===== config.mk =====
export PLATFORM = asap7
export DESIGN_NAME = seq_logic_unit_flat
export DESIGN_NICKNAME = d
export VERILOG_FILES = /design/src/rtl/seq_logic_unit_if.sv /design/src/rtl/seq_logic_unit.sv /design/src/flat_wrapper.sv
export SDC_FILE = /design/constraint.sdc
export NUM_CORES = 1
export LEC_CHECK = 0
export BUFFER_PORTS_ARGS = -buffer_cell BUFx2_ASAP7_75t_R
export CAP_MARGIN = 20
export CORE_MARGIN = 1
export CORE_UTILIZATION = 45
export CORNER = TC
export CTS_CLUSTER_SIZE = 20
export DETAILED_ROUTE_END_ITERATION = 8
export HOLD_SLACK_MARGIN = 5.0
export PLACE_DENSITY = 0.67
export SYNTH_ARGS = -nofsm -noshare
export SYNTH_HDL_FRONTEND = slang
export SYNTH_SLANG_ARGS = --single-unit
export TNS_END_PERCENT = 10

===== constraint.sdc =====
# times in ps, capacitances in fF
create_clock -name clk_i -period 728 [get_ports clk_i]
set_input_delay 145.6 -clock clk_i [delete_from_list [all_inputs] [get_ports clk_i]]
set_output_delay 145.6 -clock clk_i [all_outputs]
set_load 1 [all_outputs]

===== src/rtl/seq_logic_unit_if.sv =====
// Request/response bundle for the multi-cycle bitwise logic unit.
// Master drives start/op/operands; slave returns busy/done/result/zero.
// No flow control beyond the start/busy/done handshake carried here.
interface seq_logic_unit_if #(
   parameter int WIDTH = 64
);
   logic             start;
   logic [1:0]       op;
   logic [WIDTH-1:0] x;
   logic [WIDTH-1:0] y;
   logic             busy;
   logic             done;
   logic [WIDTH-1:0] result;
   logic             zero;

   modport master (
      output start, op, x, y,
      input  busy, done, result, zero
   );

   modport slave (
      input  start, op, x, y,
      output busy, done, result, zero
   );
endinterface


===== src/rtl/seq_logic_unit.sv =====
// Multi-cycle AND/OR/XOR/XNOR unit, CHUNK bits per clock, with registered zero flag.
// Latency: done pulses WIDTH/CHUNK edges after the accept edge.
// Backpressure: start is ignored while busy; a start during the done cycle is accepted.
module seq_logic_unit #(
   parameter int WIDTH = 64,
   parameter int CHUNK = 16
) (
   input  logic          clk_i,
   input  logic          rst_i,
   seq_logic_unit_if.slave bus
);

   localparam int N    = WIDTH / CHUNK;
   localparam int IDXW = (N > 1) ? $clog2(N) : 1;
   localparam logic [IDXW-1:0] LAST_IDX = IDXW'(N - 1);

   typedef enum logic {
      IDLE = 1'b0,
      RUN  = 1'b1
   } state_t;

   state_t           state_q,  state_d;
   logic [IDXW-1:0]  idx_q,    idx_d;
   logic [WIDTH-1:0] xa_q,     xa_d;
   logic [WIDTH-1:0] ya_q,     ya_d;
   logic [1:0]       op_q,     op_d;
   logic [WIDTH-1:0] result_q, result_d;
   logic             busy_q,   busy_d;
   logic             done_q,   done_d;
   logic             zero_q,   zero_d;

   // One slice of the selected bitwise operation; no carries cross slices.
   function automatic logic [CHUNK-1:0] slice_op(
      input logic [1:0]       op,
      input logic [CHUNK-1:0] a,
      input logic [CHUNK-1:0] b
   );
      logic [CHUNK-1:0] r;
      case (op)
         2'b00:   r = a & b;
         2'b01:   r = a | b;
         2'b10:   r = a ^ b;
         default: r = ~(a ^ b);
      endcase
      return r;
   endfunction

   // State register; reset discards any operation in flight.
   always_ff @(posedge clk_i) begin
      if (rst_i) begin
         state_q  <= IDLE;
         idx_q    <= '0;
         xa_q     <= '0;
         ya_q     <= '0;
         op_q     <= '0;
         result_q <= '0;
         busy_q   <= 1'b0;
         done_q   <= 1'b0;
         zero_q   <= 1'b0;
      end else begin
         state_q  <= state_d;
         idx_q    <= idx_d;
         xa_q     <= xa_d;
         ya_q     <= ya_d;
         op_q     <= op_d;
         result_q <= result_d;
         busy_q   <= busy_d;
         done_q   <= done_d;
         zero_q   <= zero_d;
      end
   end

   // Next state: accept in IDLE, then fill one result slice per cycle in RUN.
   always_comb begin
      state_d  = state_q;
      idx_d    = idx_q;
      xa_d     = xa_q;
      ya_d     = ya_q;
      op_d     = op_q;
      result_d = result_q;
      busy_d   = busy_q;
      done_d   = 1'b0;
      zero_d   = zero_q;

      case (state_q)
         IDLE: begin
            if (bus.start) begin
               xa_d     = bus.x;
               ya_d     = bus.y;
               op_d     = bus.op;
               result_d = '0;
               idx_d    = '0;
               busy_d   = 1'b1;
               state_d  = RUN;
            end
         end
         RUN: begin
            result_d[idx_q*CHUNK +: CHUNK] = slice_op(op_q,
                                                      xa_q[idx_q*CHUNK +: CHUNK],
                                                      ya_q[idx_q*CHUNK +: CHUNK]);
            if (idx_q == LAST_IDX) begin
               // zero is taken from the completed word, including this final slice.
               busy_d  = 1'b0;
               done_d  = 1'b1;
               zero_d  = (result_d == '0);
               idx_d   = '0;
               state_d = IDLE;
            end else begin
               idx_d = idx_q + 1'b1;
            end
         end
         default: state_d = IDLE;
      endcase
   end

   assign bus.busy   = busy_q;
   assign bus.done   = done_q;
   assign bus.result = result_q;
   assign bus.zero   = zero_q;

endmodule


===== src/flat_wrapper.sv =====
// flat-port wrapper written by rule: the top's interface ports become plain ports
module seq_logic_unit_flat 
#(
   parameter int WIDTH = 64,
   parameter int CHUNK = 16
)
  (clk_i, rst_i, bus_start, bus_op, bus_x, bus_y, bus_busy, bus_done, bus_result, bus_zero);
  seq_logic_unit_if #(.WIDTH(WIDTH)) bus_i ();
  input  logic clk_i;
  input  logic rst_i;
  input wire logic [$bits(bus_i.start)-1:0] bus_start;
  input wire logic [$bits(bus_i.op)-1:0] bus_op;
  input wire logic [$bits(bus_i.x)-1:0] bus_x;
  input wire logic [$bits(bus_i.y)-1:0] bus_y;
  output wire logic [$bits(bus_i.busy)-1:0] bus_busy;
  output wire logic [$bits(bus_i.done)-1:0] bus_done;
  output wire logic [$bits(bus_i.result)-1:0] bus_result;
  output wire logic [$bits(bus_i.zero)-1:0] bus_zero;
  assign bus_i.start = bus_start;
  assign bus_i.op = bus_op;
  assign bus_i.x = bus_x;
  assign bus_i.y = bus_y;
  assign bus_busy = bus_i.busy;
  assign bus_done = bus_i.done;
  assign bus_result = bus_i.result;
  assign bus_zero = bus_i.zero;
  seq_logic_unit #(.WIDTH(WIDTH), .CHUNK(CHUNK)) u_core (.clk_i(clk_i), .rst_i(rst_i), .bus(bus_i));
endmodule

==> flow_metrics.env, run 1 <==
export IMPL_core_area_um2=404
export IMPL_rsz0062_at_grt="false"
export IMPL_grt_pass1_vias=12600
export IMPL_clkSinkCount=200
export IMPL_first_iter_violations=484
export IMPL_die_width_um=22.3
export IMPL_worst_pin_slew_ps=413
export IMPL_internal_power_w=0.000628
export IMPL_diodes=0
export IMPL_syn_to_final_growth_pct=10.1
export IMPL_combPwrFrac_pct=26.6
export IMPL_synth_compound_gate_area_share_pct=40.9
export IMPL_p_switching_w=0.000287
export IMPL_grtUsageTotal_pct=11.9
export IMPL_yosysTopAreaCell="DFFHQNx1"
export IMPL_synth_nets=1500
export IMPL_synthCells=1367
export IMPL_num_io_pins=200
export IMPL_netlist_top_cells_count="OA211x2 (209), DFFHQNx1 (200), NAND2x1 (178)"
export IMPL_wire_per_inst_um=3.08
export IMPL_synth_fa_ha_area_share_pct=0
export IMPL_ir_drop_v=0.00163
export IMPL_final_hold_violation_count=0
export IMPL_hp_start="u_core.bus.busy$_SDFFE_PP0P_"
export IMPL_hold_slack_ps=58.8
export IMPL_synth_most_common_cell="OA211x2"
export IMPL_drive_gt1_share_pct=47.7
export IMPL_wl_m3_mm=2.40
export IMPL_hold_class="reg2reg"
export IMPL_clkTransAtPathRegs_ps=21
export IMPL_synth_area_um2=185
export IMPL_violations="max-slew violations"
export IMPL_cp_start_kind="flop"
export IMPL_switching_share_pct=31.3
export IMPL_final_util_pct=50.4
export IMPL_fin_crit_sh_pct=80.1
export IMPL_clkLatencyLatePin_ps=90
export IMPL_hpwl_mm=3.64
export IMPL_wirelength_mm=5.03
export IMPL_slew_headroom_pct=-28.9
export IMPL_worstSetupStartpoint="u_core.idx_q[0]$_SDFFE_PP0P_"
export IMPL_vias=14300
export IMPL_ys_types=38
export IMPL_dieArea_um2=496
export IMPL_yosysWarnings=1
export IMPL_cts_max_path_buffers=2
export IMPL_max_freq_ghz=1.71
export IMPL_grt_pass1_wl_mm=7.40
export IMPL_drc=0
export IMPL_die_y_um=22.3
export IMPL_reg2regPathDepth=11
export IMPL_maxSlewViolCount=82
export IMPL_finalSetupViolCount=0
export IMPL_rr_endpoint="u_core.bus.zero$_SDFFE_PP0P_"
export IMPL_layout_nets=1607
export IMPL_worstSetupEndpointType="flop"
export IMPL_dpl_instance_area_um2=195
export IMPL_async_flop_share_pct=0
export IMPL_tritoncts="done"
export IMPL_r2r_start="u_core.idx_q[0]$_SDFFE_PP0P_"
export IMPL_postCtsSetupRepairBufs=0
export IMPL_grt_overflow=0
export IMPL_holdPathEnd="u_core.bus.busy$_SDFFE_PP0P_"
export IMPL_status="finished, violations left"
export IMPL_skew_ps=6.93
export IMPL_p_leak_nw=175
export IMPL_period_minus_slack_ps=583
export IMPL_final_area_um2=204
export IMPL_initial_core_util_pct=45.8
export IMPL_root_buffer="BUFx4"
export IMPL_cp_max_fo=45
export IMPL_worstHoldPathCells=1
export IMPL_syn_area_per_cell_um2=0.135
export IMPL_yosys_area_share_simple_pct=19.9
export IMPL_drtAntennaViolNets=0
export IMPL_synth_top_cell_area_share_pct=31.6
export IMPL_r2r_slack_ps=145
export IMPL_cap_violations=0
export IMPL_crit_type="reg2reg"
export IMPL_row_count=74
export IMPL_port_buffers=199
export IMPL_grt_max_degree=147
export IMPL_ys_ff_latch=200
export IMPL_clkPwrFrac_pct=32.2
export IMPL_synth_seq_area_share_pct=31.6
export IMPL_wl_m2_mm=1.93
export IMPL_cts_htree_levels=4
export IMPL_first_pass_iters=6
export IMPL_via_per_inst=8.72
export IMPL_tns_ps=0
export IMPL_route_m4_wl_um=465
export IMPL_cp_required_ps=805
export IMPL_synth_xor_area_share_pct=0
export IMPL_cts_resized=0
export IMPL_power_frac_seq_pct=41.2
export IMPL_cts_buffers=17
export IMPL_place_gp_congestion=0.605
export IMPL_powerDensity_nw_per_um2=4490
export IMPL_worstPathArrival_ps=660
export IMPL_ys_flop_type="DFFHQNx1"
export IMPL_hold_buffers=0
export IMPL_synth_comb_area_leader="compound AO/OA/AOI/OAI gates"
export IMPL_synth_area_leaders="DFFHQNx1 (32%), OA211x2 (13%), NAND2x1 (8.4%)"
[per-stage QoR]
stage                     total power (W)  setup WS [ps]  std cells
after global placement           0.000626            166       1601
final                            0.000915            145       1635
after detailed placement         0.000628            163       1601
after global routing             0.000935            140       1635
after CTS                        0.000912            162       1633
after floorplan                  0.000586            285       1367
[cell families after synthesis]
group                  count (synthesis)
AOI/OAI and AO/OA                    548
and+or+nand+nor                      410
buffers and inverters                209
DFF                                  200
[state kept, by name, indices dropped and copies added (netlist names)]
register           cells
u_core.op_q            2
u_core.bus.result     64
u_core.ya_q           64
u_core.state_q         1
u_core.idx_q           2
u_core.bus.busy        1
u_core.bus.zero        1
u_core.xa_q           64
u_core.bus.done        1
[cells in the final DEF, fill, tap and decap left out, types with 5 or more instances in the layout]
master	count
BUFx3	10
AO211x2	64
AO21x1	54
DFFHQNx1	197
INVx1	75
AO31x2	6
AO33x2	5
AND2x2	90
BUFx2	199
NAND2x1	178
AOI21x1	8
AND3x1	75
AOI22x1	7
AO221x1	9
AO22x1	12
OR5x1	9
AO32x1	8
NOR2x1	6
OR4x1	10
AND5x1	10
OA21x2	70
OA211x2	209
OAI21x1	9
OR3x1	19
AOI221x1	10
AND4x1	8
AOI211x1	68
BUFx10	21
BUFx24	5
[critical path, cell delays in order, from the launching register on]
cell and delay, ps:
DFFHQNx3 112, INVx5 41, BUFx6f 45, AOI211x1 38, OR4x1 53, AO31x2 23
AO221x1 49, OR2x2 33, AO32x1 30, OR5x1 47, OR5x1 45, OAI21x1 13
[worst max-delay path by stage]
stage                                         to  slack [ps]  depth (start not counted)
finish              u_core.bus.zero$_SDFFE_PP0P_         145                         11
CTS                 u_core.bus.zero$_SDFFE_PP0P_         162                         11
global route        u_core.bus.zero$_SDFFE_PP0P_         140                         11
floorplan           u_core.bus.zero$_SDFFE_PP0P_         285                         12
global placement    u_core.bus.zero$_SDFFE_PP0P_         166                         11
detailed placement  u_core.bus.zero$_SDFFE_PP0P_         163                         11
[power groups by stage]
stage	Combinational, W	Clock, W	Sequential (W)
floorplan	0.000206	0	0.000379
global placement	0.000237	0	0.000389
detailed placement	0.000239	0	0.000389
CTS	0.000240	0.000296	0.000377
global route	0.000252	0.000305	0.000378
finish	0.000243	0.000294	0.000377
[area by class of cell]
type / instances / area (µm²)
clock inverters: 9 / 2.25
well taps: 148 / 4.32
fillers: 2044 / 200
repair buffers: 218 / 17.5
multi-input cells: 958 / 112
clock buffers: 23 / 5.21
flip-flops and latches: 200 / 58.4
inverters: 79 / 3.62
[routing by layer]
| metal | up-vias | track usage [%] | part of all wire, % |
|---|---|---|---|
| M1 | 5299 | - | - |
| M2 | 7833 | 27.3 | 38 |
| M3 | 947 | 23.2 | 48 |
| M4 | 176 | 3.69 | 9.2 |
| M5 | 8 | 3.70 | 4.4 |
| M6 | 2 | 0.0125 | 0.080 |
| M7 | - | 0.169 | 0.16 |
Power figures use the tool's default switching activity.
==> run 2: changes to the inputs <==
--- a/config.mk
+++ b/config.mk
@@ -5,6 +5,7 @@
 export SDC_FILE = /design/constraint.sdc
 export NUM_CORES = 1
 export LEC_CHECK = 0
+export ABC_AREA = 1
 export BUFFER_PORTS_ARGS = -buffer_cell BUFx2_ASAP7_75t_R
 export CAP_MARGIN = 20
 export CORE_MARGIN = 1
==> constraint.sdc (replaced) <==
# times in ps, capacitances in fF
create_clock -name clk_i -period 560 [get_ports clk_i]
set_input_delay 112 -clock clk_i [delete_from_list [all_inputs] [get_ports clk_i]]
set_output_delay 112 -clock clk_i [all_outputs]
set_load 1 [all_outputs]
==> run 2 against run 1 <==
Compared with the run above: highest routed layer is now M5; largest power group unchanged; critical path depth up 3; total power up 17%; cell area down 7.2%; the run now ends clean; die area down 7.1%; largest cell class unchanged.
==> flow_metrics.env, run 2 <==
export IMPL_status="completed"
export IMPL_period_minus_slack_ps=483
export IMPL_dieArea_um2=461
export IMPL_synth_compound_gate_area_share_pct=25.0
export IMPL_p_total_w=0.00107
export IMPL_busiest_layer="M2"
export IMPL_grt_max_degree=116
export IMPL_netlist_top_cells_count="NOR2x1 (279), NAND2x1 (225), DFFHQNx1 (200)"
export IMPL_cts_buffers=17
export IMPL_skew_ps=7.12
export IMPL_r2r_start="u_core.idx_q[0]$_SDFFE_PP0P_"
export IMPL_die_width_um=21.5
export IMPL_row_count=71
export IMPL_postCtsSetupRepairBufs=0
export IMPL_final_area_um2=189
export IMPL_grt_pass1_vias=10900
export IMPL_synth_area_um2=170
export IMPL_root_buffer="BUFx4"
export IMPL_yosysWarnings=1
export IMPL_synth_nets=1520
export IMPL_max_freq_ghz=2.07
export IMPL_p_leak_nw=170
export IMPL_worstSetupEndpointType="flop"
export IMPL_vias=12000
export IMPL_cts_htree_levels=4
export IMPL_maxSlewViolCount=0
export IMPL_synth_xor_area_share_pct=1.55
export IMPL_port_buffers=199
export IMPL_grt_overflow=0
export IMPL_async_flop_share_pct=0
export IMPL_grtUsageTotal_pct=10.3
export IMPL_place_gp_congestion=0.574
export IMPL_worstPathArrival_ps=563
export IMPL_syn_to_final_growth_pct=10.7
export IMPL_grt_pass1_wl_mm=5.92
export IMPL_first_pass_iters=5
export IMPL_layout_nets=1655
export IMPL_initial_core_util_pct=45.9
export IMPL_ir_drop_v=0.00241
export IMPL_hp_start="rst_i"
export IMPL_ys_flop_type="DFFHQNx1"
export IMPL_rr_endpoint="u_core.bus.zero$_SDFFE_PP0P_"
export IMPL_first_iter_violations=329
export IMPL_clkTransAtPathRegs_ps=19
export IMPL_wire_per_inst_um=2.33
export IMPL_use_m4_pct=2.92
export IMPL_r2r_slack_ps=77
export IMPL_diodes=0
export IMPL_core_area_um2=372
export IMPL_synth_top_cell_area_share_pct=34.2
export IMPL_worstHoldPathCells=2
export IMPL_grt_m2_usage_pct=24.2
export IMPL_powerDensity_nw_per_um2=5660
export IMPL_clkLatencyLatePin_ps=90
export IMPL_finalSetupViolCount=0
export IMPL_final_cell_mix="NOR2x1 (279), NAND2x1 (225), BUFx2 (200), DFFHQNx1 (197), OA211x2 (125)"
export IMPL_synth_comb_area_leader="simple AND/OR/NAND/NOR gates"
export IMPL_yosys_area_share_simple_pct=30.4
export IMPL_syn_area_per_cell_um2=0.123
export IMPL_yosysTopAreaCell="DFFHQNx1"
export IMPL_synth_area_leaders="DFFHQNx1 (34%), NOR2x1 (14%), NAND2x1 (12%)"
export IMPL_drtAntennaViolNets=0
export IMPL_wirelength_mm=3.91
export IMPL_cp_start_kind="flop"
export IMPL_rsz0062_at_grt="false"
export IMPL_synth_seq_area_share_pct=34.2
export IMPL_die_y_um=21.5
export IMPL_num_io_pins=200
export IMPL_hold_buffers=0
export IMPL_m3_usage_pct=20.4
export IMPL_tns_ps=0
export IMPL_holdPathEnd="u_core.bus.result[52]$_SDFFE_PP0P_"
export IMPL_hpwl_mm=2.85
export IMPL_hold_class="in2reg"
export IMPL_slew_headroom_pct=22.2
export IMPL_cts_resized=0
export IMPL_final_hold_violation_count=0
export IMPL_cp_required_ps=640
export IMPL_reg2regPathDepth=14
export IMPL_drc=0
export IMPL_synth_most_common_cell="NOR2x1"
export IMPL_via_per_inst=7.17
export IMPL_synthCells=1387
export IMPL_ys_types=24
export IMPL_crit_type="reg2reg"
export IMPL_final_common_cell="NOR2x1"
export IMPL_worst_pin_slew_ps=249
export IMPL_cts_max_path_buffers=2
export IMPL_dpl_instance_area_um2=182
export IMPL_tritoncts="done"
export IMPL_dp_cells=1645
export IMPL_ys_ff_latch=200
export IMPL_drive_gt1_share_pct=37.6
export IMPL_cp_max_fo=68
export IMPL_fin_crit_sh_pct=86.2
export IMPL_synth_fa_ha_area_share_pct=1.23
export IMPL_clkSinkCount=200
export IMPL_cap_violations=0
export IMPL_fin_cells=1677
run 2: cell count changes after synthesis, moves of 31 or more:
cell and delta:
BUFx2 -31, AO211x2 -64, AOI211x1 -68, NAND2x1 +47, OA211x2 -84, AND3x1 -75, AO21x1 -54, OAI21x1 +91
AOI21x1 +62, NOR2x1 +273
run 2: layout make-up:
class,instances,area (µm²)
inverter,87,4.07
sequential,200,58.4
clock buffer,21,4.43
fill,2016,183
tap,142,4.14
timing repair buffer,218,16.6
clock inverter,11,2.01
multi-input combinational,998,99.1
run 2: power breakdown:
part / internal (W) / switching (W) / total (W)
Sequential: 0.000452 / 0.0000209 / 0.000473
Combinational: 0.000101 / 0.000143 / 0.000244
Clock: 0.000178 / 0.000173 / 0.000351
Total: 0.000731 / 0.000337 / 0.00107
run 2: metal layers:
layer  up-vias  routed length, µm
M1        4763                  -
M2        6563               1580
M3         573               1900
M4         120                320
M5           0                110
M6           0                  0
M7           -                  0
run 2: through the flow:
step	worst slack, ps	hold WS (ps)	util (%)
2_1_floorplan	203	67.5	-
4_1_cts	82.8	39.8	50.8
3_5_place_dp	91.7	69.8	49.1
5_1_grt	58.9	36.6	50.8
6_report	77.1	44.2	50.8
3_3_place_gp	98.0	69.8	49.1
run 2: critical path, cell delays in order, from the launching register on:
cell and delay [ps]:
DFFHQNx3 85, INVx8 37, NOR2x1 35, OAI21x1 21
NAND2x1 21, XNOR2x2 33, AND2x2 21, OAI21x1 38
AOI21x1 25, NAND2x1 22, NOR2x1 16, NAND2x1 15
NOR2x1 14, NAND2x1 18, OAI21x1 11
run 2: cells by family (layout without fill, tap and decap cells):
kind of cell	count (synthesis)	count (layout)
AO/OA/AOI/OAI	375	375
XOR/XNOR	16	16
adder cells (fa/ha/maj)	16	16
buffers and inverters	189	337
flip-flops	200	200
AND/OR/NAND/NOR	591	591
run 2: worst max path at each step:
stage / end / cells after the start / from
after floorplan: u_core.bus.zero$_SDFFE_PP0P_ / 14 / u_core.idx_q[1]$_SDFFE_PP0P_
after global placement: u_core.bus.zero$_SDFFE_PP0P_ / 11 / u_core.idx_q[1]$_SDFFE_PP0P_
after detailed placement: u_core.bus.zero$_SDFFE_PP0P_ / 11 / u_core.idx_q[1]$_SDFFE_PP0P_
after CTS: u_core.bus.zero$_SDFFE_PP0P_ / 11 / u_core.idx_q[1]$_SDFFE_PP0P_
after global routing: u_core.bus.zero$_SDFFE_PP0P_ / 14 / u_core.idx_q[0]$_SDFFE_PP0P_
final: u_core.bus.zero$_SDFFE_PP0P_ / 14 / u_core.idx_q[0]$_SDFFE_PP0P_
==> run 3: changes to the inputs <==
==> constraint.sdc (replaced) <==
# times in ps, capacitances in fF
create_clock -name clk_i -period 480 [get_ports clk_i]
set_input_delay 96 -clock clk_i [delete_from_list [all_inputs] [get_ports clk_i]]
set_output_delay 96 -clock clk_i [all_outputs]
set_load 1 [all_outputs]
==> run 3 against run 2 <==
Compared with the run above: critical path depth stayed put; cell count increased by 0.12%; total power grew 17%; combinational power is 17% higher; largest cell class unchanged.
==> flow_metrics.env, run 3 (synthesized netlist as in run 2, its figures left out) <==
export IMPL_status="completed"
export IMPL_fin_crit_sh_pct=97.2
export IMPL_drc=0
export IMPL_diodes=0
export IMPL_first_pass_iters=4
export IMPL_place_gp_congestion=0.550
export IMPL_num_io_pins=200
export IMPL_rr_endpoint="u_core.bus.zero$_SDFFE_PP0P_"
export IMPL_die_y_um=21.5
export IMPL_final_hold_violation_count=0
export IMPL_holdPathEnd="u_core.bus.result[52]$_SDFFE_PP0P_"
export IMPL_layout_nets=1657
export IMPL_hp_start="rst_i"
export IMPL_cts_htree_levels=4
export IMPL_clkLatencyLatePin_ps=91
export IMPL_wirelength_mm=3.90
export IMPL_clkSinkCount=200
export IMPL_cp_start_kind="flop"
export IMPL_dieArea_um2=461
export IMPL_slew_headroom_pct=42.8
export IMPL_clkTransAtPathRegs_ps=19
export IMPL_grt_pass1_vias=11100
export IMPL_maxSlewViolCount=0
export IMPL_worstPathArrival_ps=547
export IMPL_cp_max_fo=54
export IMPL_initial_core_util_pct=45.9
export IMPL_via_per_inst=7.16
export IMPL_reg2regPathDepth=14
export IMPL_final_common_cell="NOR2x1"
export IMPL_max_freq_ghz=2.14
export IMPL_worstSetupEndpointType="flop"
export IMPL_crit_type="reg2reg"
export IMPL_worstHoldPathCells=2
export IMPL_dp_cells=1647
export IMPL_r2r_start="u_core.idx_q[0]$_SDFFE_PP0P_"
export IMPL_cp_required_ps=560
export IMPL_worst_pin_slew_ps=183
export IMPL_wire_per_inst_um=2.32
export IMPL_cts_max_path_buffers=2
export IMPL_hold_class="in2reg"
export IMPL_hold_buffers=0
export IMPL_powerDensity_nw_per_um2=6610
export IMPL_ir_drop_v=0.00344
export IMPL_core_area_um2=372
export IMPL_root_buffer="BUFx4"
export IMPL_final_fill_count=2073
export IMPL_r2r_slack_ps=13
export IMPL_p_leak_nw=170
export IMPL_hpwl_mm=2.86
export IMPL_tns_ps=0
export IMPL_dpl_instance_area_um2=183
export IMPL_finalSetupViolCount=0
export IMPL_grt_pass1_wl_mm=5.93
export IMPL_p_total_w=0.00125
export IMPL_vias=12000
export IMPL_port_buffers=199
export IMPL_skew_ps=7.96
export IMPL_fin_cells=1679
export IMPL_grtUsageTotal_pct=10.3
export IMPL_cts_buffers=17
export IMPL_die_width_um=21.5
export IMPL_grt_max_degree=82
export IMPL_drive_gt1_share_pct=37.7
export IMPL_final_cell_mix="NOR2x1 (279), NAND2x1 (225), BUFx2 (199), DFFHQNx1 (197), OA211x2 (125)"
export IMPL_first_iter_violations=228
export IMPL_grt_overflow=0
export IMPL_final_area_um2=189
export IMPL_tritoncts="done"
export IMPL_syn_to_final_growth_pct=10.8
export IMPL_cap_violations=0
export IMPL_period_minus_slack_ps=467
export IMPL_drtAntennaViolNets=0
export IMPL_row_count=71
export IMPL_rsz0062_at_grt="false"
run 3: cell count changes in the layout (fill, tap and decap cells not counted), moves of 2 or more:
| cell | previous run | this run |
|---|---|---|
| INVx8 | 2 | 0 |
| INVx6 | 0 | 2 |
| BUFx6f | 6 | 8 |
| CKINVDCx5p33 | 3 | 1 |
run 3: per-layer routing:
metal | GRT usage (%) | wire [µm]
M2 | 24.7 | 1610
M3 | 20.2 | 1860
M4 | 2.85 | 330
M5 | 2.17 | 95
M6 | 0 | 0
M7 | 0 | 0
run 3: final cells by class:
class | count | area (µm²) | share of cell area (%)
Clock inverter | 11 | 1.84 | 0.973
Clock buffer | 21 | 4.48 | 2.37
Timing Repair Buffer | 220 | 16.8 | 8.90
Tap cell | 142 | 4.14 | 2.19
Inverter | 87 | 4.13 | 2.18
Sequential cell | 200 | 58.4 | 30.9
Multi-Input combinational cell | 998 | 99.1 | 52.5
run 3: critical path, stage by stage, from the launching register on:
cell and delay, ps:
DFFHQNx3 89, BUFx6f 53, NOR2x1 27, OAI21x1 15, NAND2x1 23, XNOR2x2 41
AND2x2 21, OAI21x1 39, AOI21x1 24, NAND2x1 23, NOR2x1 16, NAND2x1 16
NOR2x1 14, NAND2x1 18, OAI21x1 12
run 3: how the worst max path moves through the flow:
stage / start / to / slack (ps)
floorplan: u_core.idx_q[1]$_SDFFE_PP0P_ / u_core.bus.zero$_SDFFE_PP0P_ / 123
global placement: u_core.idx_q[0]$_SDFFE_PP0P_ / u_core.bus.zero$_SDFFE_PP0P_ / 13
detailed placement: u_core.idx_q[0]$_SDFFE_PP0P_ / u_core.bus.zero$_SDFFE_PP0P_ / -3
CTS: u_core.idx_q[0]$_SDFFE_PP0P_ / u_core.bus.zero$_SDFFE_PP0P_ / 23
global route: u_core.idx_q[0]$_SDFFE_PP0P_ / u_core.bus.zero$_SDFFE_PP0P_ / 1
finish: u_core.idx_q[0]$_SDFFE_PP0P_ / u_core.bus.zero$_SDFFE_PP0P_ / 13
run 3: through the flow:
step / hold WS [ps] / util (%) / worst slack (ps)
2_1_floorplan: 67.5 / - / 123
3_3_place_gp: 71.5 / 49.1 / 12.7
3_5_place_dp: 70.8 / 49.1 / -3.09
4_1_cts: 23.7 / 50.8 / 23.5
5_1_grt: 22.3 / 50.8 / 0.970
6_report: 28.4 / 50.8 / 13.3
run 3: power by group:
group	total, W	switching, W	leakage (nW)	internal [W]
logic	0.000285	0.000168	117	0.000117
clock network	0.000411	0.000201	8.25	0.000210
registers	0.000552	0.0000247	45.0	0.000528
total	0.00125	0.000394	170	0.000855
run 3: repair_timing:
| item | CTS | global route |
|---|---|---|
| cloned | 0 | 0 |
| setup buffers | 0 | 0 |
| endpoints found under the setup margin | 1 | 1 |
| gates resized for setup | 1 | 3 |
